## config.mk

```make
export PLATFORM = ihp-sg13g2
export DESIGN_NAME = cla_pipe_adder
export DESIGN_NICKNAME = d
export VERILOG_FILES = /design/src/rtl/cla_pkg.sv /design/src/rtl/cla_group_gen.sv /design/src/rtl/cla_pipe_adder.sv
export SDC_FILE = /design/constraint.sdc
export NUM_CORES = 1
export LEC_CHECK = 0
export BUFFER_PORTS_ARGS = -buffer_cell sg13g2_buf_2
export CORE_UTILIZATION = 36
export CTS_CLUSTER_SIZE = 6
export DETAILED_ROUTE_END_ITERATION = 6
export GPL_TIMING_DRIVEN = 0
export PLACE_DENSITY = 0.62
export SYNTH_ARGS = -nofsm -noshare
export SYNTH_HDL_FRONTEND = slang
export SYNTH_SLANG_ARGS = --single-unit
```

## constraint.sdc

```tcl
create_clock -name clk -period 1.4 [get_ports clk]
set_clock_uncertainty 0.15 [all_clocks]
set_input_delay 0.14 -clock clk [delete_from_list [all_inputs] [get_ports clk]]
set_output_delay 0.14 -clock clk [all_outputs]
set_load 0.01 [all_outputs]
```

## src/rtl/cla_pkg.sv

```systemverilog
// rtl/cla_pkg.sv - shared configuration helpers for the pipelined carry-lookahead adder
//
// Purpose: derives the pipeline depth from the operand/grouping parameters and
// validates that the operand width splits evenly into lookahead stages.
// Ports: none (package).

package cla_pkg;

  // Pipeline depth: one stage per GROUP*GROUPS_PER_STAGE operand bits.
  function automatic int calc_stages(input int width, input int group, input int gps);
    return width / (group * gps);
  endfunction

  // Legal configuration: at least one bit per group, at least one group per
  // stage, and the operand width is a whole number of stages.
  function automatic bit cfg_ok(input int width, input int group, input int gps);
    if (group < 1 || gps < 1) begin
      return 1'b0;
    end
    return (width >= group * gps) && ((width % (group * gps)) == 0);
  endfunction

endpackage

```

## src/rtl/cla_group_gen.sv

```systemverilog
// rtl/cla_group_gen.sv - flattened two-level carry-lookahead generator for one group
//
// Purpose: produces every internal carry of a GROUP-bit lookahead group directly
// from the group's propagate/generate terms and its carry in, without rippling.
// Ports:
//   P   in  [GROUP-1:0]  per-bit propagate (a ^ b)
//   G   in  [GROUP-1:0]  per-bit generate  (a & b)
//   Ci  in  1            carry into bit 0 of the group
//   C   out [GROUP:1]    C[i] = carry into bit i; C[GROUP] is the group carry out

module cla_group_gen #(
  parameter int GROUP = 4
) (
  input  logic [GROUP-1:0] P,
  input  logic [GROUP-1:0] G,
  input  logic             Ci,
  output logic [GROUP:1]   C
);

  // Each carry is a sum of products:
  //   C[i] = G[i-1] | P[i-1]G[i-2] | ... | P[i-1..1]G[0] | P[i-1..0]Ci
  // The loops only build the product terms; no term depends on another carry.
  always_comb begin : p_lookahead
    logic acc;
    logic term;
    C    = '0;
    acc  = 1'b0;
    term = 1'b0;
    for (int i = 1; i <= GROUP; i++) begin
      acc = Ci;
      for (int m = 0; m < i; m++) begin
        acc = acc & P[m];
      end
      for (int j = 0; j < i; j++) begin
        term = G[j];
        for (int m = j + 1; m < i; m++) begin
          term = term & P[m];
        end
        acc = acc | term;
      end
      C[i] = acc;
    end
  end

endmodule

```

## src/rtl/cla_pipe_adder.sv

```systemverilog
// rtl/cla_pipe_adder.sv - pipelined carry-lookahead adder/subtractor with valid/ready
//
// Purpose: adds (SUB=0: A+B+Cin) or subtracts (SUB=1: A+~B+1) WIDTH-bit operands.
// An input capture rank registers the operands with B and the carry already
// resolved for the selected mode; STAGES lookahead ranks follow, each resolving
// GROUP*GROUPS_PER_STAGE bits and registering its carry out. The whole pipeline
// stalls as one when the output is held.
// Ports:
//   clk        in   1      rising-edge clock
//   rst        in   1      synchronous active-high reset
//   in_valid   in   1      operand beat present
//   in_ready   out  1      beat accepted this cycle
//   A, B       in   WIDTH  operands
//   Cin        in   1      carry in (ignored when SUB=1)
//   SUB        in   1      subtract select
//   out_valid  out  1      result beat present
//   out_ready  in   1      downstream accepts the result
//   S          out  WIDTH  sum / difference
//   Cout       out  1      carry out of the MSB (1 = no borrow when subtracting)
//   Ovf        out  1      two's-complement overflow

module cla_pipe_adder
  import cla_pkg::*;
#(
  parameter int WIDTH            = 32,
  parameter int GROUP            = 4,
  parameter int GROUPS_PER_STAGE = 2
) (
  input  logic             clk,
  input  logic             rst,
  input  logic             in_valid,
  output logic             in_ready,
  input  logic [WIDTH-1:0] A,
  input  logic [WIDTH-1:0] B,
  input  logic             Cin,
  input  logic             SUB,
  output logic             out_valid,
  input  logic             out_ready,
  output logic [WIDTH-1:0] S,
  output logic             Cout,
  output logic             Ovf
);

  localparam int WS     = GROUP * GROUPS_PER_STAGE;
  localparam int STAGES = calc_stages(WIDTH, GROUP, GROUPS_PER_STAGE);

  if (!cfg_ok(WIDTH, GROUP, GROUPS_PER_STAGE)) begin : g_cfg_check
    $error("cla_pipe_adder: WIDTH must be a positive multiple of GROUP*GROUPS_PER_STAGE");
  end

  logic advance;

  // Input capture rank: mode already folded into B and the carry.
  logic             in_v_q, in_v_d;
  logic [WIDTH-1:0] in_a_q, in_a_d;
  logic [WIDTH-1:0] in_b_q, in_b_d;
  logic             in_c_q, in_c_d;

  // Lookahead ranks. a/b keep the full word; bits below the resolved boundary
  // are simply no longer looked at downstream.
  logic [STAGES-1:0]            v_q, v_d;
  logic [STAGES-1:0][WIDTH-1:0] a_q, a_d;
  logic [STAGES-1:0][WIDTH-1:0] b_q, b_d;
  logic [STAGES-1:0][WIDTH-1:0] sum_q, sum_d;
  logic [STAGES-1:0]            c_q, c_d;
  logic                         ovf_q, ovf_d;

  // Per-stage inputs (from the previous rank) and results.
  logic [STAGES-1:0]            st_v;
  logic [STAGES-1:0]            st_c;
  logic [STAGES-1:0][WIDTH-1:0] st_a;
  logic [STAGES-1:0][WIDTH-1:0] st_b;
  logic [STAGES-1:0][WIDTH-1:0] st_sum;
  logic [STAGES-1:0][WS-1:0]    slice_sum;
  logic [STAGES-1:0]            st_cout;
  logic                         msb_cin;

  // The last rank's operand copies have no consumer.
  logic unused_tail;
  assign unused_tail = ^{a_q[STAGES-1], b_q[STAGES-1]};

  for (genvar k = 0; k < STAGES; k++) begin : g_stage
    if (k == 0) begin : g_first
      assign st_v[k]   = in_v_q;
      assign st_c[k]   = in_c_q;
      assign st_a[k]   = in_a_q;
      assign st_b[k]   = in_b_q;
      assign st_sum[k] = '0;
    end else begin : g_next
      assign st_v[k]   = v_q[k-1];
      assign st_c[k]   = c_q[k-1];
      assign st_a[k]   = a_q[k-1];
      assign st_b[k]   = b_q[k-1];
      assign st_sum[k] = sum_q[k-1];
    end

    for (genvar j = 0; j < GROUPS_PER_STAGE; j++) begin : g_grp
      localparam int LSB = k * WS + j * GROUP;

      logic [GROUP-1:0] p;
      logic [GROUP-1:0] g;
      logic [GROUP:1]   c;
      logic [GROUP:0]   cv;
      logic             ci;
      logic             co;

      // Group carries chain combinationally inside one stage.
      if (j == 0) begin : g_c0
        assign ci = st_c[k];
      end else begin : g_cn
        assign ci = g_grp[j-1].co;
      end

      assign p  = st_a[k][LSB +: GROUP] ^ st_b[k][LSB +: GROUP];
      assign g  = st_a[k][LSB +: GROUP] & st_b[k][LSB +: GROUP];

      cla_group_gen #(
        .GROUP (GROUP)
      ) u_gen (
        .P  (p),
        .G  (g),
        .Ci (ci),
        .C  (c)
      );

      assign cv = {c, ci};
      assign co = c[GROUP];
      assign slice_sum[k][j*GROUP +: GROUP] = p ^ cv[GROUP-1:0];

      if (j == GROUPS_PER_STAGE - 1) begin : g_stage_co
        assign st_cout[k] = co;
      end
      // Carry into the word MSB lives in the top group of the last stage.
      if (k == STAGES - 1 && j == GROUPS_PER_STAGE - 1) begin : g_msb
        assign msb_cin = cv[GROUP-1];
      end
    end
  end

  assign advance = ~v_q[STAGES-1] | out_ready;

  always_comb begin
    in_v_d = in_valid;
    in_a_d = A;
    in_b_d = SUB ? ~B : B;
    in_c_d = SUB | Cin;
    v_d    = st_v;
    a_d    = st_a;
    b_d    = st_b;
    c_d    = st_cout;
    sum_d  = st_sum;
    for (int k = 0; k < STAGES; k++) begin
      sum_d[k][k*WS +: WS] = slice_sum[k];
    end
    ovf_d  = msb_cin ^ st_cout[STAGES-1];
  end

  always_ff @(posedge clk) begin
    if (rst) begin
      in_v_q <= 1'b0;
      in_a_q <= '0;
      in_b_q <= '0;
      in_c_q <= 1'b0;
      v_q    <= '0;
      a_q    <= '0;
      b_q    <= '0;
      sum_q  <= '0;
      c_q    <= '0;
      ovf_q  <= 1'b0;
    end else if (advance) begin
      in_v_q <= in_v_d;
      in_a_q <= in_a_d;
      in_b_q <= in_b_d;
      in_c_q <= in_c_d;
      v_q    <= v_d;
      a_q    <= a_d;
      b_q    <= b_d;
      sum_q  <= sum_d;
      c_q    <= c_d;
      ovf_q  <= ovf_d;
    end
  end

  assign in_ready  = advance;
  assign out_valid = v_q[STAGES-1];
  assign S         = sum_q[STAGES-1];
  assign Cout      = c_q[STAGES-1];
  assign Ovf       = ovf_q;

endmodule

```

## ihp-sg13g2_excerpts/config.mk

```make
# From ihp-sg13g2/config.mk (excerpt)
# A value set with ?= is a default, which the design's own settings replace.
export DONT_USE_CELLS += \
sg13g2_lgcp_1 \
sg13g2_sighold \
sg13g2_slgcp_1 \
sg13g2_dfrbp_2
export MIN_ROUTING_LAYER    ?= Metal2
export MAX_ROUTING_LAYER    ?= Metal5
```

## ihp-sg13g2_excerpts/tech.lef

```lef
# From ihp-sg13g2/lef/sg13g2_tech.lef (excerpt)
LAYER Metal2
  TYPE ROUTING ;
  DIRECTION VERTICAL ;
  PITCH 0.48 ;
  WIDTH 0.20 ;
END Metal2
LAYER Metal3
  TYPE ROUTING ;
  DIRECTION HORIZONTAL ;
  PITCH 0.42 ;
  WIDTH 0.20 ;
END Metal3
LAYER Metal4
  TYPE ROUTING ;
  DIRECTION VERTICAL ;
  PITCH 0.48 ;
  WIDTH 0.20 ;
END Metal4
LAYER Metal5
  TYPE ROUTING ;
  DIRECTION HORIZONTAL ;
  PITCH 0.42 ;
  WIDTH 0.20 ;
END Metal5
# From ihp-sg13g2/lef/sg13g2_stdcell.lef (excerpt)
SITE CoreSite
  CLASS CORE ;
  SIZE 0.48 BY 3.78 ;
END CoreSite
```

## ihp-sg13g2_excerpts/setRC.tcl

```tcl
# From ihp-sg13g2/setRC.tcl (excerpt)
# kohm/um and pF/um, for estimates until the routed wires are extracted.
set_layer_rc -layer Metal2 -resistance 2.53519E-03 -capacitance 1.69121E-04
set_layer_rc -layer Metal3 -resistance 1.54329E-03 -capacitance 1.82832E-04
set_layer_rc -layer Metal4 -resistance 6.31424E-04 -capacitance 1.66454E-04
set_layer_rc -layer Metal5 -resistance 6.84051E-04 -capacitance 8.57431E-05
set_wire_rc -signal -resistance 2.07259E-03 -capacitance 1.73072E-04
set_wire_rc -clock -resistance 2.48603E-03 -capacitance 1.44812E-04
```

## ihp-sg13g2_excerpts/cells.lib

```liberty
/* An excerpt, not the whole library; the values are those that the flow read. It holds, for a
   selection of cell families, the type with the most instances after synthesis of run 1. It also
   covers part of the worst setup path after layout of run 1. Some of that path's arcs have their
   delay table, with only the index points near the path's slews and loads. Where several tables fit
   an arc's edges, the slowest sets its delay; tables that set no delay on this path are left out.
   Further tables are examples, with their first few index points only. Other cells, attributes and
   tables are omitted. */
/* ihp-sg13g2/lib/sg13g2_stdcell_typ_1p20V_25C.lib */
library (sg13g2_stdcell_typ_1p20V_25C) {
  delay_model : table_lookup;
  capacitive_load_unit (1,pf);
  leakage_power_unit : "1pW";
  time_unit : "1ns";
  voltage_unit : "1V";
  nom_temperature : 25;
  nom_voltage : 1.2;
  operating_conditions (sg13g2_stdcell_typ_1p20V_25C) {
    process : 1;
    temperature : 25;
    voltage : 1.2;
  }
  lu_table_template (TIMING_DELAY_7x7ds1) {
    variable_1 : input_net_transition;
    variable_2 : total_output_net_capacitance;
  }
  power_lut_template (passive_POWER_7x1ds1) {
    variable_1 : input_transition_time;
  }
  cell (sg13g2_a21oi_1) {
    area : 9.072;
    cell_leakage_power : 114.477;
    pin (Y) {
      direction : "output";
      function : "!((A1*A2)+B1)";
      max_capacitance : 0.3;
    }
    pin (A1) {
      direction : "input";
      capacitance : 0.00301392;
      rise_capacitance : 0.00298592;
      fall_capacitance : 0.00304192;
    }
    pin (A2) {
      direction : "input";
      capacitance : 0.00304949;
      rise_capacitance : 0.00309582;
      fall_capacitance : 0.00300316;
    }
    pin (B1) {
      direction : "input";
      capacitance : 0.00287829;
      rise_capacitance : 0.0029488;
      fall_capacitance : 0.00280779;
    }
  }
  cell (sg13g2_a221oi_1) {
    area : 14.5152;
    pin (Y) {
      direction : "output";
      function : "!((A1*A2)+(B1*B2)+C1)";
      max_capacitance : 0.3;
      timing () {
        related_pin : "B1";
        timing_sense : negative_unate;
        timing_type : combinational;
        when : "(A1 * !A2 * B2 * !C1)";
        cell_rise (TIMING_DELAY_7x7ds1) {
          index_1 ("0.0966, 0.174");
          index_2 ("0.001, 0.0234, 0.039");
          values ( \
            "0.122105, 0.32595, 0.464102", \
            "0.141586, 0.351917, 0.490416" \
          );
        }
      }
    }
    pin (A1) {
      direction : "input";
      capacitance : 0.00296655;
      rise_capacitance : 0.00294125;
      fall_capacitance : 0.00299185;
    }
    pin (A2) {
      direction : "input";
      capacitance : 0.00300247;
      rise_capacitance : 0.00305076;
      fall_capacitance : 0.00295419;
    }
    pin (B1) {
      direction : "input";
      capacitance : 0.00292453;
      rise_capacitance : 0.00291621;
      fall_capacitance : 0.00293285;
    }
    pin (B2) {
      direction : "input";
      capacitance : 0.00302059;
      rise_capacitance : 0.00308525;
      fall_capacitance : 0.00295594;
    }
    pin (C1) {
      direction : "input";
      capacitance : 0.0028559;
      rise_capacitance : 0.00293337;
      fall_capacitance : 0.00277843;
    }
  }
  cell (sg13g2_buf_4) {
    area : 14.5152;
    pin (X) {
      direction : "output";
      function : "A";
      max_capacitance : 1.2;
      timing () {
        related_pin : "A";
        timing_sense : positive_unate;
        timing_type : combinational;
        cell_rise (TIMING_DELAY_7x7ds1) {
          index_1 ("0.0186, 0.0966, 0.174");
          index_2 ("0.001, 0.0936");
          values ( \
            "0.0708627, 0.146472", \
            "0.112562, 0.189354", \
            "0.142069, 0.221334" \
          );
        }
      }
    }
    pin (A) {
      direction : "input";
      capacitance : 0.00370215;
      rise_capacitance : 0.0038592;
      fall_capacitance : 0.00354511;
    }
  }
  cell (sg13g2_dfrbpq_1) {
    area : 48.9888;
    cell_leakage_power : 510.516;
    pin (Q) {
      direction : "output";
      function : "IQ";
      max_capacitance : 0.3;
      timing () {
        related_pin : "CLK";
        timing_sense : non_unate;
        timing_type : rising_edge;
        cell_rise (TIMING_DELAY_7x7ds1) {
          index_1 ("0.0186, 0.0966");
          index_2 ("0.001, 0.0234, 0.039");
          values ( \
            "0.156312, 0.221556, 0.264872", \
            "0.193883, 0.259702, 0.303134" \
          );
        }
      }
    }
    pin (CLK) {
      direction : "input";
      capacitance : 0.00276968;
      rise_capacitance : 0.00296935;
      fall_capacitance : 0.00253673;
      internal_power () {
        rise_power (passive_POWER_7x1ds1) {
          index_1 ("0.0186, 0.0966, 0.174");
          values ( \
            "0.0110468, 0.0106605, 0.0106869" \
          );
        }
      }
    }
    pin (D) {
      direction : "input";
      capacitance : 0.00141962;
      rise_capacitance : 0.00140953;
      fall_capacitance : 0.00142972;
    }
    pin (RESET_B) {
      direction : "input";
      capacitance : 0.00508666;
      rise_capacitance : 0.00509659;
      fall_capacitance : 0.00507838;
    }
    ff (IQ,IQN) {
      clear : "RESET_B'";
      clocked_on : "CLK";
      next_state : "D";
    }
  }
  cell (sg13g2_nand2_1) {
    area : 7.2576;
    cell_leakage_power : 81.2456;
    pin (Y) {
      direction : "output";
      function : "!(A*B)";
      max_capacitance : 0.3;
    }
    pin (A) {
      direction : "input";
      capacitance : 0.00288593;
      rise_capacitance : 0.00292764;
      fall_capacitance : 0.00284422;
    }
    pin (B) {
      direction : "input";
      capacitance : 0.00297812;
      rise_capacitance : 0.00309603;
      fall_capacitance : 0.0028602;
    }
  }
  cell (sg13g2_nor2b_1) {
    area : 9.072;
    pin (Y) {
      direction : "output";
      function : "!(A+!B_N)";
      max_capacitance : 0.3;
      timing () {
        related_pin : "B_N";
        timing_sense : positive_unate;
        timing_type : combinational;
        cell_rise (TIMING_DELAY_7x7ds1) {
          index_1 ("0.0186, 0.0966");
          index_2 ("0.001, 0.0234, 0.039");
          values ( \
            "0.0718906, 0.203199, 0.292994", \
            "0.105429, 0.236985, 0.327056" \
          );
        }
      }
    }
    pin (A) {
      direction : "input";
      capacitance : 0.00292348;
      rise_capacitance : 0.00299738;
      fall_capacitance : 0.00284958;
    }
    pin (B_N) {
      direction : "input";
      capacitance : 0.00226593;
      rise_capacitance : 0.00229613;
      fall_capacitance : 0.00223574;
    }
  }
}
```

---- Yosys cells after proc, flatten, opt, wreduce, memory -nomap -nowiden ----
Index checks and enable logic that the tools add are counted.
storage, ports and cells
  input port bits ......................... 70
  output and inout port bits .............. 36
  flip-flop bits (word level) ............. 347
cells by class
  bitwise logic cells ..................... 189
  multiplexer cells ....................... 1
operator list
  operator     number
  $or 1x1->1   82
  $and 1x1->1  80
  $xor 4x4->4  16
  $and 4x4->4  8
  $mux 32      1
  $not 32->32  1
  $not 1->1    1
  $xor 1x1->1  1

---- Logic depth before layout (Yosys ltp) ----
Gate-level depths: netlist of run 1.
  depth in word-level cells ............... 18
  mapped depth ............................ 9

---- By module ----
A second synthesis of run 1 with hierarchy kept.
second synthesis, totals
  cells, all modules ...................... 1,330
  area total of the unflattened synthesis .. 24,521.6 um^2
modules (own cells, without submodules)
  module          times used  sequential area each (um^2)  area an instance (um^2)  cells each
  cla_pipe_adder  1           12,296.2                     23,882.9                 1,266
  cla_group_gen   8           0.0                          79.8                     8

---- Worst setup path after synthesis of run 1 ----
No wires, ideal clock.
  path type ............................... register to register
  from .................................... reg a_q (netlist bit a_d[120])
  to ...................................... reg sum_q (netlist bit S[31])
  path buffers ............................ 1
  data arrival time ....................... 1,172 ps
  cell stages (with the launch flop) ...... 8
  clock period less this slack ............ 1,444 ps
  slack ................................... -44 ps
  path through ............................ dfrbpq_1 -> a21oi_2 -> or3_1 -> buf_4 -> a221oi_1 -> o21ai_1 -> and2_1 -> or3_1
between the ends
  longest elaborated chain between the ends .. 16
  elaborated cells between the ends (all ways) .. 20
ends and longest elaborated chain
  what                           RTL line               text
  start: declaration             cla_pipe_adder.sv:62   logic [STAGES-1:0][WIDTH-1:0] a_q, a_d;
  start signal: assignment       cla_pipe_adder.sv:165  a_q <= '0;
  start signal: assignment       cla_pipe_adder.sv:176  a_q <= a_d;
  $xor 4x4->4                    cla_pipe_adder.sv:114  assign p = st_a[k][LSB +: GROUP] ^ st_b[k][LSB +: GROUP];
  $and 1x1->1 (4 in series)      cla_group_gen.sv:32    acc = acc & P[m];
  $or 1x1->1 (*) (4 in series)   cla_group_gen.sv:39    acc = acc | term;
  $and 1x1->1 (*) (3 in series)  cla_group_gen.sv:32
  $or 1x1->1 (*) (3 in series)   cla_group_gen.sv:39
  $xor 4x4->4 (*)                cla_pipe_adder.sv:128  assign slice_sum[k][j*GROUP +: GROUP] = p ^ cv[GROUP-1:0];
  end signal: assignment         cla_pipe_adder.sv:178  sum_q <= sum_d;
  end: declaration               cla_pipe_adder.sv:64   logic [STAGES-1:0][WIDTH-1:0] sum_q, sum_d;
Mark *: on every way between the ends. The rest lies on a longest branch, timed or not.
A chain may end at the register's enable or synchronous reset.

---- Worst setup path after layout of run 1 ----
  from .................................... reg v_q[3]
  to ...................................... reg c_q[0]
between the ends
  longest elaborated chain between the ends .. 2
ends and longest elaborated chain
  what                      RTL line               text
  start: declaration        cla_pipe_adder.sv:61   logic [STAGES-1:0] v_q, v_d;
  start signal: assignment  cla_pipe_adder.sv:175  v_q <= v_d;
  $not 1->1                 cla_pipe_adder.sv:140  assign advance = ~v_q[STAGES-1] | out_ready;
  $or 1x1->1                cla_pipe_adder.sv:140
  end signal: assignment    cla_pipe_adder.sv:168  c_q <= '0;
  end signal: assignment    cla_pipe_adder.sv:179  c_q <= c_d;
  end: declaration          cla_pipe_adder.sv:65   logic [STAGES-1:0] c_q, c_d;
Every way passes these cells.

---- The excerpt's cells in the synthesized netlist of run 1 ----
cells by type
  cell              number  total area (um^2)
  nand2_1           413     2,997.4
  dfrbpq_1          251     12,296.2
  a21oi_1           208     1,887.0
  a221oi_1          10      145.2
  nor2b_1           4       36.3
  buf_4             2       29.0
  other types (23)  503     4,702.4
  total             1,391   22,093.5

---- Worst setup path after layout of run 1, arc by arc ----
Loads are pin plus wire capacitance. Wire resistance can move a delay away from a plain table lookup.
start of the path
  path type ............................... register to register
  launch clock arrival .................... 0.3130 ns
arcs
  cell      timing arc  edge in and out  wire delay to the input (ns)  input slew (ns)  load capacitance (pF)  arc delay (ns)  arrival at the output (ns)
  dfrbpq_1  CLK -> Q    rise -> rise     0.0000                        0.0229           0.0092                 0.1823          0.4953
  nor2b_1   B_N -> Y    rise -> rise     0.0001                        0.0470           0.0040                 0.1015          0.5969
  buf_2     A -> X      rise -> rise     0.0000                        0.0540           0.0246                 0.1092          0.7062
  buf_2     A -> X      rise -> rise     0.0004                        0.0603           0.0408                 0.1370          0.8435
  buf_8     A -> X      rise -> rise     0.0006                        0.0921           0.0616                 0.1145          0.9586
  buf_2     A -> X      rise -> rise     0.0032                        0.0452           0.0360                 0.1223          1.0841
  buf_4     A -> X      rise -> rise     0.0002                        0.0824           0.0565                 0.1504          1.2346
  a221oi_1  C1 -> Y     rise -> fall     0.0002                        0.0720           0.0066                 0.0588          1.2936
  a221oi_1  B1 -> Y     fall -> rise     0.0001                        0.0997           0.0037                 0.1478          1.4414
at the end point
  data arrival time ....................... 1.4414 ns
  required time ........................... 1.4199 ns
  slack ................................... -0.0216 ns

==> results.json, run 1 <==
{
  "io_pins": 106,
  "cts_tree": "built",
  "wl_metal2_mm": 27.2,
  "required_ps": 1420,
  "timing.rr.start": "v_q[3]$_SDFFE_PP0P_",
  "drv_fanout": 0,
  "nFillCells": 3489,
  "wire_per_inst_um": 25.3,
  "cts_buffers": 51,
  "initial_utilization": 0.364,
  "netlist_area_um2": 22100,
  "diodes": 0,
  "fmax_ghz": 0.703,
  "drtPass1Iterations": 5,
  "pwr-share-clk": 0.412,
  "routed_wl_mm": 50.3,
  "tns_ps": -131,
  "ys_seq_elements": 251,
  "worstSetupStartpoint": "v_q[3]$_SDFFE_PP0P_",
  "die-area_um2": 79900,
  "topRoutingLayerUsed": "Metal4",
  "cts.path.max_buffers": 3,
  "wl_metal3_mm": 21.5,
  "core_region_area_um2": 60700,
  "yosysTopAreaCell": "dfrbpq_1",
  "overflow": 0,
  "violations": "setup timing",
  "clk_latency_ps": 320,
  "antenna_found_initial": 0,
  "worstMarginPinSlew_ps": 302,
  "final_layout_size_suffix_gt1_frac": 0.156,
  "combPwrFrac": 0.050,
  "slowest_delay_ps": 180,
  "wl_metal4_mm": 1.59,
  "synth_cells": 1391,
  "via_per_inst": 5.36,
  "fin_hold_ws_ps": 23.6,
  "clock-root-buffer": "buf_8",
  "vias": 10638,
  "cpMaxStageDelayCell": "dfrbpq_1",
  "p_int_w": 0.0160,
  "end_kind": "flip-flop",
  "power_density_nw_per_um2": 631,
  "place_hpwl_mm": 39.0,
  "fin_crit_sh": 1.02,
  "remaining_drc_errors": 0,
  "critPathBufInv": 5,
  "cp_max_fo": 8,
  "nets": 2045,
  "grt_pass1_vias": 10827,
  "synth_cell_types": 29,
  "max-vdd-ir-drop_mv": 17.8,
  "crit_type": "reg -> reg",
  "crit_path_start_kind": "flip-flop",
  "synth_top_area_share": 0.557,
  "p_sw_w": 0.00308,
  "crit_chain": "nor2b_1 -> buf_2 -> buf_2 -> buf_8 -> buf_2 -> buf_4 -> a221oi_1 -> a221oi_1",
  "status": "complete, but fails checks",
  "crit_family": "buffers and inverters",
  "grt_max_degree": 9,
  "ys_warn_count": 1,
  "synthFlopType": "dfrbpq_1",
  "hp-class": "in -> reg",
  "power.static_leakage_nw": 2100,
  "final_cell_area_um2": 30200,
  "regArea_um2": 12300,
  "total_power_w": 0.0191,
  "htreeDepth": 3,
  "clkTransAtPathRegs_ps": 20,
  "p_sw_frac": 0.161,
  "numClockSinks": 251,
  "synthTopCellsByArea": "dfrbpq_1, nand2_1, a21oi_1, nor2_1, buf_1",
  "portBuffers": 103,
  "hold_start": "SUB",
  "gp_congestion": 0.494,
  "slew_violations": 0,
  "n_tap_cell": 0,
  "placementRows": 65,
  "drtAntennaViolNets": 0,
  "cap_viol_max_count": 0,
  "placed_cell_area_um2": 25500,
  "period_minus_slack_ps": 1420,
  "syn2layout_area_growth_pct": 36.9,
  "cp_common_cell": "buf_2",
  "multiInputGateArea_um2": 9010,
  "setup_viol": 11,
  "fp.dieH_um": 283,
  "gr-usage-all-layers": 0.0821,
  "relSlewSlack": 0.880,
  "drt_first_iter_violations": 537,
  "seqPwrFrac": 0.538,
  "synth.avg_cell_area_um2": 15.9,
  "hold_violations": 0,
  "synth_seq_area_share": 0.557,
  "grt_pass1_wl_mm": 75.7,
  "rsz0062_at_grt": "yes",
  "layout_setup_ws_ps": -21.6,
  "die_x_um": 283,
  "crit_arrival_ps": 1440
}
-- flip-flops by register name (all words and copies together) (netlist names) --
signal,cells
S,32
st_sum,48
in_b_q,32
c_q,4
a_d,48
in_v_q,1
b_d,48
v_q,4
Ovf,1
in_a_q,32
g_stage.g_grp.ci,1
-- worst register-to-register path: stages (launching register included) --
cell,delay (ps)
dfrbpq_1,180
nor2b_1,100
buf_2,110
buf_2,140
buf_8,120
buf_2,130
buf_4,150
a221oi_1,60
a221oi_1,150
-- what timing repair did --
action / in CTS / in global routing
setup buffers: 27 / 12
setup endpoints to repair: 234 / 208
gates resized for setup: 123 / 107
hold buffers: 66 / 0
hold endpoints to repair: 66 / 0
pin swaps: 22 / 28
-- final timing paths --
check                                                to  slack, ps  cells after the start
worst min-delay path             in_b_q[0]$_SDFFE_PP0P_         20                      4
worst min register to register  st_sum[38]$_SDFFE_PP0P_        140                      2
worst max-delay path                c_q[0]$_SDFFE_PP0P_        -20                      8
worst max register to register      c_q[0]$_SDFFE_PP0P_        -20                      8
-- cell usage in the layout (no fill, tap or decap), drive strengths merged, types with 6 or more instances in the layout --
cell	instances
buf	386
or3	10
xor2	43
a21oi	210
o21ai	35
a221oi	10
nand3	26
nor2	125
inv	12
a21o	6
dlygate4sd3	66
tiehi	251
and3	7
a22oi	13
xnor2	38
nor3	56
nand2	414
dfrbpq	251
-- cell usage after synthesis (4+ instances only) --
library cell  count
a21oi_1         208
buf_1           100
and2_1            5
and3_1            7
o21ai_1          35
nand2_1         413
nor2_1          124
xor2_1           43
buf_2             8
a22oi_1          13
a21o_1            6
nor2b_1           4
inv_1            11
nand2b_1          4
or2_1             5
xnor2_1          38
a221oi_1         10
nor3_1           55
dfrbpq_1        251
nand3_1          26
or3_1            10
nor4_1            4
-- logic make-up after synthesis --
logic type                after synthesis  share of synthesized area
buffers and inverters                 121                     0.0402
DFF                                   251                      0.557
and+or+nand+nor                       663                      0.232
other                                   1                   0.000328
xor gates and xnor gates               81                     0.0532
AOI/OAI and AO/OA                     274                      0.117
-- cell type report --
cell class,count,share of cell area
tie,251,0.0602
sequential,251,0.408
timing repair buffer,294,0.120
multi-input combinational,1018,0.298
inverter,11,0.00216
clock buffer,61,0.0800
buffer,97,0.0309
clock inverter,1,0.000180
-- metal layers --
metal	track usage	vias up
Metal1	-	5722
Metal2	0.207	4744
Metal3	0.126	172
Metal4	0.00382	0
Metal5	0	-
-- power groups by stage --
stage / sequential [W] / clock [W] / combinational, W
CTS: 0.0103 / 0.00793 / 0.000942
finish: 0.0103 / 0.00785 / 0.000963
detailed placement: 0.0103 / 0 / 0.000802
global route: 0.0103 / 0.00820 / 0.00108
global placement: 0.0103 / 0 / 0.000752
floorplan: 0.0103 / 0 / 0.000523
-- through the flow --
stage,util,cells,setup WS (ps)
after floorplan,-,1641,-10.6
after global placement,0.409,1744,-478
after detailed placement,0.420,1832,-830
after CTS,0.490,1982,-127
after global routing,0.498,1984,-117
final,0.498,1984,-21.6
No activity file was read; power rests on OpenSTA's default activity.
==> inputs of run 2 (changes only) <==
--- a/config.mk
+++ b/config.mk
@@ -10,7 +10,8 @@
 export CTS_CLUSTER_SIZE = 6
 export DETAILED_ROUTE_END_ITERATION = 6
 export GPL_TIMING_DRIVEN = 0
-export PLACE_DENSITY = 0.62
+export PLACE_DENSITY = 0.6
+export RECOVER_POWER = 25
 export SYNTH_ARGS = -nofsm -noshare
 export SYNTH_HDL_FRONTEND = slang
 export SYNTH_SLANG_ARGS = --single-unit
==> constraint.sdc (replaced) <==
create_clock -name clk -period 1.7 [get_ports clk]
set_clock_uncertainty 0.15 [all_clocks]
set_input_delay 0.17 -clock clk [delete_from_list [all_inputs] [get_ports clk]]
set_output_delay 0.17 -clock clk [all_outputs]
set_load 0.01 [all_outputs]
==> run 2 against run 1 <==
Effect of this change: the run now ends clean; core utilization is 1.8 points lower; non-clock buffer count down 19; combinational power decreased by 21%; sequential share of layout area up 1.4 points; design area decreased by 3.6%; count of clock-buffer cells in the layout down 4; maximum frequency fell by 11%; worst hold slack improved by 47 ps; global-route usage barely moved; sequential power decreased by 18%; power decreased by 18%; register-to-register slack improved by 130 ps.
==> results.json, run 2 (synthesized netlist as in run 1, its figures left out) <==
{
  "status": "complete, no violations",
  "antenna_found_initial": 0,
  "n_tap_cell": 0,
  "grt_pass1_wl_mm": 75.8,
  "cap_viol_max_count": 0,
  "rsz0062_at_grt": "no",
  "drt_first_iter_violations": 479,
  "placementRows": 65,
  "fin_crit_sh": 0.937,
  "fin_hold_ws_ps": 70.3,
  "drtAntennaViolNets": 0,
  "drtPass1Iterations": 4,
  "grt_pass1_vias": 10849,
  "slew_violations": 0,
  "vias": 10523,
  "clock-root-buffer": "buf_8",
  "dpl_worst_slack_ps": -670,
  "crit_family": "compound AO/OA/AOI/OAI gates",
  "max-vdd-ir-drop_mv": 33.3,
  "final_common_cell": "nand2_1",
  "core_region_area_um2": 60700,
  "crit_type": "reg -> reg",
  "gp_congestion": 0.482,
  "worstMarginPinSlew_ps": 575,
  "period_minus_slack_ps": 1590,
  "cp_common_cell": "buf_1",
  "crit_chain": "a21oi_1 -> or3_1 -> buf_1 -> a221oi_1 -> buf_2 -> buf_1 -> o21ai_1 -> and3_1 -> nor3_1",
  "power_density_nw_per_um2": 537,
  "hold_violations": 0,
  "overflow": 0,
  "fmax_ghz": 0.628,
  "numClockSinks": 251,
  "power.static_leakage_nw": 2130,
  "tns_ps": 0,
  "cpMaxStageDelayCell": "dfrbpq_1",
  "layout_setup_ws_ps": 108,
  "setup_viol": 0,
  "gr-usage-all-layers": 0.0821,
  "remaining_drc_errors": 0,
  "clk_latency_ps": 320,
  "die_x_um": 283,
  "io_pins": 106,
  "clkTransAtPathRegs_ps": 20,
  "die-area_um2": 79900,
  "routed_wl_mm": 50.1,
  "crit_path_start_kind": "flip-flop",
  "total_power_w": 0.0157,
  "cts.path.max_buffers": 3,
  "slowest_delay_ps": 260,
  "cp_max_fo": 8,
  "hp-class": "in -> reg",
  "required_ps": 1730,
  "cts_tree": "built",
  "initial_utilization": 0.364,
  "critPathBufInv": 3,
  "drv_fanout": 0,
  "grt_max_degree": 9,
  "nets": 2026,
  "crit_arrival_ps": 1620,
  "via_per_inst": 5.37,
  "relSlewSlack": 0.771,
  "cts_buffers": 51,
  "diodes": 0,
  "htreeDepth": 3,
  "final_cell_mix": "nand2_1, dfrbpq_1, tiehi",
  "place_hpwl_mm": 39.6,
  "wire_per_inst_um": 25.5,
  "final_layout_size_suffix_gt1_frac": 0.0857,
  "syn2layout_area_growth_pct": 31.9,
  "fp.dieH_um": 283,
  "end_kind": "flip-flop",
  "portBuffers": 103
}
## run 2: cell count changes in the layout (fill, tap and decap cells not counted), moves of 4 or more
cell,delta
nor2_2,-7
buf_2,-50
nor3_1,+4
buf_4,-21
buf_16,-5
nor2_1,+7
buf_8,-21
dfrbpq_1,+23
buf_1,+74
nor3_2,-4
nand2_2,-5
nand2_1,+5
dfrbpq_2,-23
## run 2: power by group
part | internal, W | total, W | switching, W
Sequential | 0.00832 | 0.00844 | 0.000120
Clock | 0.00446 | 0.00646 | 0.00200
Combinational | 0.000337 | 0.000765 | 0.000428
## run 2: per-layer routing
| layer | global-route usage | vias to the layer above | wire [um] | share of wire |
|---|---|---|---|---|
| Metal1 | - | 5669 | - | - |
| Metal2 | 0.204 | 4725 | 27400 | 0.55 |
| Metal3 | 0.129 | 129 | 21700 | 0.43 |
| Metal4 | 0.00296 | 0 | 1080 | 0.022 |
| Metal5 | 0 | - | 0 | 0 |
## run 2: area by class of cell
| type | instances | area, um^2 |
|---|---|---|
| Sequential cell | 251 | 12300 |
| Clock buffer | 57 | 2390 |
| Fill cell | 3620 | 31600 |
| Inverter | 11 | 65.3 |
| Timing Repair Buffer | 263 | 2790 |
| Multi-Input combinational cell | 1018 | 8910 |
| Tie cell | 251 | 1820 |
| Clock inverter | 1 | 5.44 |
| Buffer | 109 | 873 |
## run 2: path summary, 6_finish.rpt
| path | startpoint | endpoint | slack, ps | cells after the start |
|---|---|---|---|---|
| worst max-delay path | a_d[40]$_SDFFE_PP0P_ | st_sum[77]$_SDFFE_PP0P_ | 110 | 9 |
| worst min-delay path | SUB | in_b_q[0]$_SDFFE_PP0P_ | 70 | 4 |
| worst max register to register | a_d[40]$_SDFFE_PP0P_ | st_sum[77]$_SDFFE_PP0P_ | 110 | 9 |
| worst min register to register | S[1]$_SDFFE_PP0P_ | S[1]$_SDFFE_PP0P_ | 130 | 2 |
## run 2: through the flow
stage | util | cells | cell area [um^2]
after CTS | 0.479 | 1955 | 29100
after floorplan | - | 1641 | 23900
after detailed placement | 0.420 | 1832 | 25500
after global routing | 0.480 | 1961 | 29100
after global placement | 0.409 | 1744 | 24800
final | 0.480 | 1961 | 29100
## run 2: repair_timing
action	in CTS	in global routing
hold buffers	66	0
setup buffers	0	6
pin swaps	0	3
hold endpoints to repair	66	0
gates cloned	0	0
setup endpoints to repair	223	86
gates resized for setup	28	15
## run 2: worst register-to-register path: cells and delay by family, from the launching register on
family	cells	stage delay (ps)
compound gates	3	360
buf+inv	3	350
simple gates	3	340
flops	1	260
==> inputs of run 3 (changes only) <==
--- a/config.mk
+++ b/config.mk
@@ -6,12 +6,13 @@
 export NUM_CORES = 1
 export LEC_CHECK = 0
 export BUFFER_PORTS_ARGS = -buffer_cell sg13g2_buf_2
-export CORE_UTILIZATION = 36
+export CORE_UTILIZATION = 40
 export CTS_CLUSTER_SIZE = 6
 export DETAILED_ROUTE_END_ITERATION = 6
 export GPL_TIMING_DRIVEN = 0
-export PLACE_DENSITY = 0.6
+export PLACE_DENSITY = 0.65
 export RECOVER_POWER = 25
+export SETUP_SLACK_MARGIN = 0.15
 export SYNTH_ARGS = -nofsm -noshare
 export SYNTH_HDL_FRONTEND = slang
 export SYNTH_SLANG_ARGS = --single-unit
==> run 3 against run 2 <==
Effect of this change: sequential share of layout area down 0.64 points; die area down 8.8%; maximum frequency up 0.42%; count of clock-buffer cells in the layout unchanged; worst hold slack better by 2.1 ps; highest routed layer is now Metal5; final cell count up 0.71%; setup slack better by 6.7 ps; power up 0.15%; sequential power about the same; register-to-register slack better by 50 ps; combinational power up 2%.
==> results.json, run 3 (synthesized netlist as in run 1, its figures left out) <==
{
  "cts_tree": "built",
  "placementRows": 61,
  "final_cell_mix": "nand2_1, tiehi, dfrbpq_1",
  "combPwrFrac": 0.050,
  "die-area_um2": 72900,
  "fmax_ghz": 0.631,
  "worstMarginPinSlew_ps": 320,
  "place_hpwl_mm": 38.2,
  "pwr-share-clk": 0.412,
  "gp_congestion": 0.489,
  "htreeDepth": 3,
  "grt_pass1_vias": 10942,
  "core_region_area_um2": 54100,
  "busiest_layer": "Metal2",
  "regArea_um2": 12300,
  "fp.dieH_um": 270,
  "cts.path.max_buffers": 3,
  "crit_path_start_kind": "flip-flop",
  "cap_viol_max_count": 0,
  "remaining_drc_errors": 0,
  "diodes": 0,
  "final_common_cell": "nand2_1",
  "wire_per_inst_um": 25.3,
  "period_minus_slack_ps": 1590,
  "gr-usage-all-layers": 0.0901,
  "io_pins": 106,
  "status": "complete, no violations",
  "cpMaxStageDelayCell": "dfrbpq_1",
  "rsz0062_at_grt": "yes",
  "power.static_leakage_nw": 1710,
  "nets": 2040,
  "fin_hold_ws_ps": 72.4,
  "crit_chain": "nor2b_2 -> buf_8 -> inv_4 -> buf_8 -> buf_16 -> buf_16 -> buf_16 -> buf_16 -> buf_16 -> buf_16",
  "die_x_um": 270,
  "nFillCells": 3014,
  "crit_arrival_ps": 1270,
  "required_ps": 1380,
  "routed_wl_mm": 49.9,
  "total_power_w": 0.0157,
  "relSlewSlack": 0.873,
  "overflow": 0,
  "syn2layout_area_growth_pct": 34.1,
  "slew_violations": 0,
  "drv_fanout": 0,
  "gr-usage-metal4": 0.00359,
  "cts_buffers": 51,
  "tns_ps": 0,
  "power_density_nw_per_um2": 530,
  "final_layout_size_suffix_gt1_frac": 0.109,
  "grt_pass1_wl_mm": 76.2,
  "numClockSinks": 251,
  "drtAntennaViolNets": 0,
  "drt_first_iter_violations": 544,
  "slowest_delay_ps": 180,
  "p_int_w": 0.0131,
  "metal2_usage": 0.225,
  "fin_crit_sh": 0.933,
  "n_tap_cell": 0,
  "seqPwrFrac": 0.538,
  "cp_common_cell": "buf_16",
  "initial_utilization": 0.408,
  "grtUsagemetal3": 0.140,
  "crit_type": "reg -> out",
  "antenna_found_initial": 0,
  "hp-class": "in -> reg",
  "setup_viol": 0,
  "via_per_inst": 5.43,
  "vias": 10715,
  "p_sw_w": 0.00255,
  "hold_violations": 0,
  "grt_max_degree": 9,
  "clkTransAtPathRegs_ps": 20,
  "cp_max_fo": 6,
  "multiInputGateArea_um2": 8930,
  "drtPass1Iterations": 5,
  "placed_cell_area_um2": 25500,
  "portBuffers": 103,
  "final_cell_area_um2": 29600,
  "clk_latency_ps": 320,
  "p_sw_frac": 0.163,
  "max-vdd-ir-drop_mv": 14.1,
  "clock-root-buffer": "buf_8",
  "end_kind": "output pin"
}
[run 3: changes by cell type in the layout (fill, tap and decap cells not counted), sizes merged]
| cell | previous run | this run |
|---|---|---|
| buf | 363 | 377 |
[run 3: layer usage]
layer / vias up / wire length, um
Metal1: 5693 / -
Metal2: 4832 / 26700
Metal3: 185 / 21600
Metal4: 5 / 1550
Metal5: - / 23
[run 3: metrics by stage]
stage / utilization / setup slack [ps] / cells
3_3_place_gp: 0.459 / -302 / 1744
2_1_floorplan: - / 256 / 1641
5_1_grt: 0.547 / 22.2 / 1975
6_report: 0.547 / 114 / 1975
4_1_cts: 0.544 / 62.0 / 1968
3_5_place_dp: 0.471 / -661 / 1832
[run 3: repair_timing]
| item | in CTS | in global routing |
|---|---|---|
| resized for setup | 78 | 43 |
| pin swaps | 4 | 7 |
| endpoints found under the setup margin | 233 | 194 |
| hold buffers | 66 | 0 |
| gates cloned | 0 | 0 |
| endpoints found under the hold margin | 66 | 0 |
| setup buffers | 12 | 7 |
[run 3: worst paths after layout]
path                                                to  slack [ps]           startpoint  cells past startpoint
worst max-delay path                          in_ready         110  v_q[3]$_SDFFE_PP0P_                     10
worst max register to register     c_q[0]$_SDFFE_PP0P_         160  v_q[3]$_SDFFE_PP0P_                     11
worst min-delay path            in_b_q[0]$_SDFFE_PP0P_          70                  SUB                      4
worst min register to register      S[18]$_SDFFE_PP0P_         140   S[18]$_SDFFE_PP0P_                      2
[run 3: power groups by stage]
| stage | clock network, W | registers, W | logic [W] |
|---|---|---|---|
| 2_1_floorplan | 0 | 0.00845 | 0.000429 |
| 3_3_place_gp | 0 | 0.00849 | 0.000614 |
| 3_5_place_dp | 0 | 0.00850 | 0.000656 |
| 4_1_cts | 0.00651 | 0.00844 | 0.000763 |
| 5_1_grt | 0.00674 | 0.00846 | 0.000878 |
| 6_report | 0.00647 | 0.00844 | 0.000781 |
[run 3: layout make-up]
class,instances,share of cell area
Multi-Input combinational cell,1018,0.302
Buffer,110,0.0328
Clock buffer,57,0.0807
Timing Repair Buffer,276,0.106
Sequential cell,251,0.415
Tie cell,251,0.0615
Inverter,11,0.00221
Clock inverter,1,0.000184
[run 3: critical path, delay by kind of cell (launching register included)]
family / cells / cell delay, ps
buf+inv: 9 / 620
flops: 1 / 180
simple gates: 1 / 140
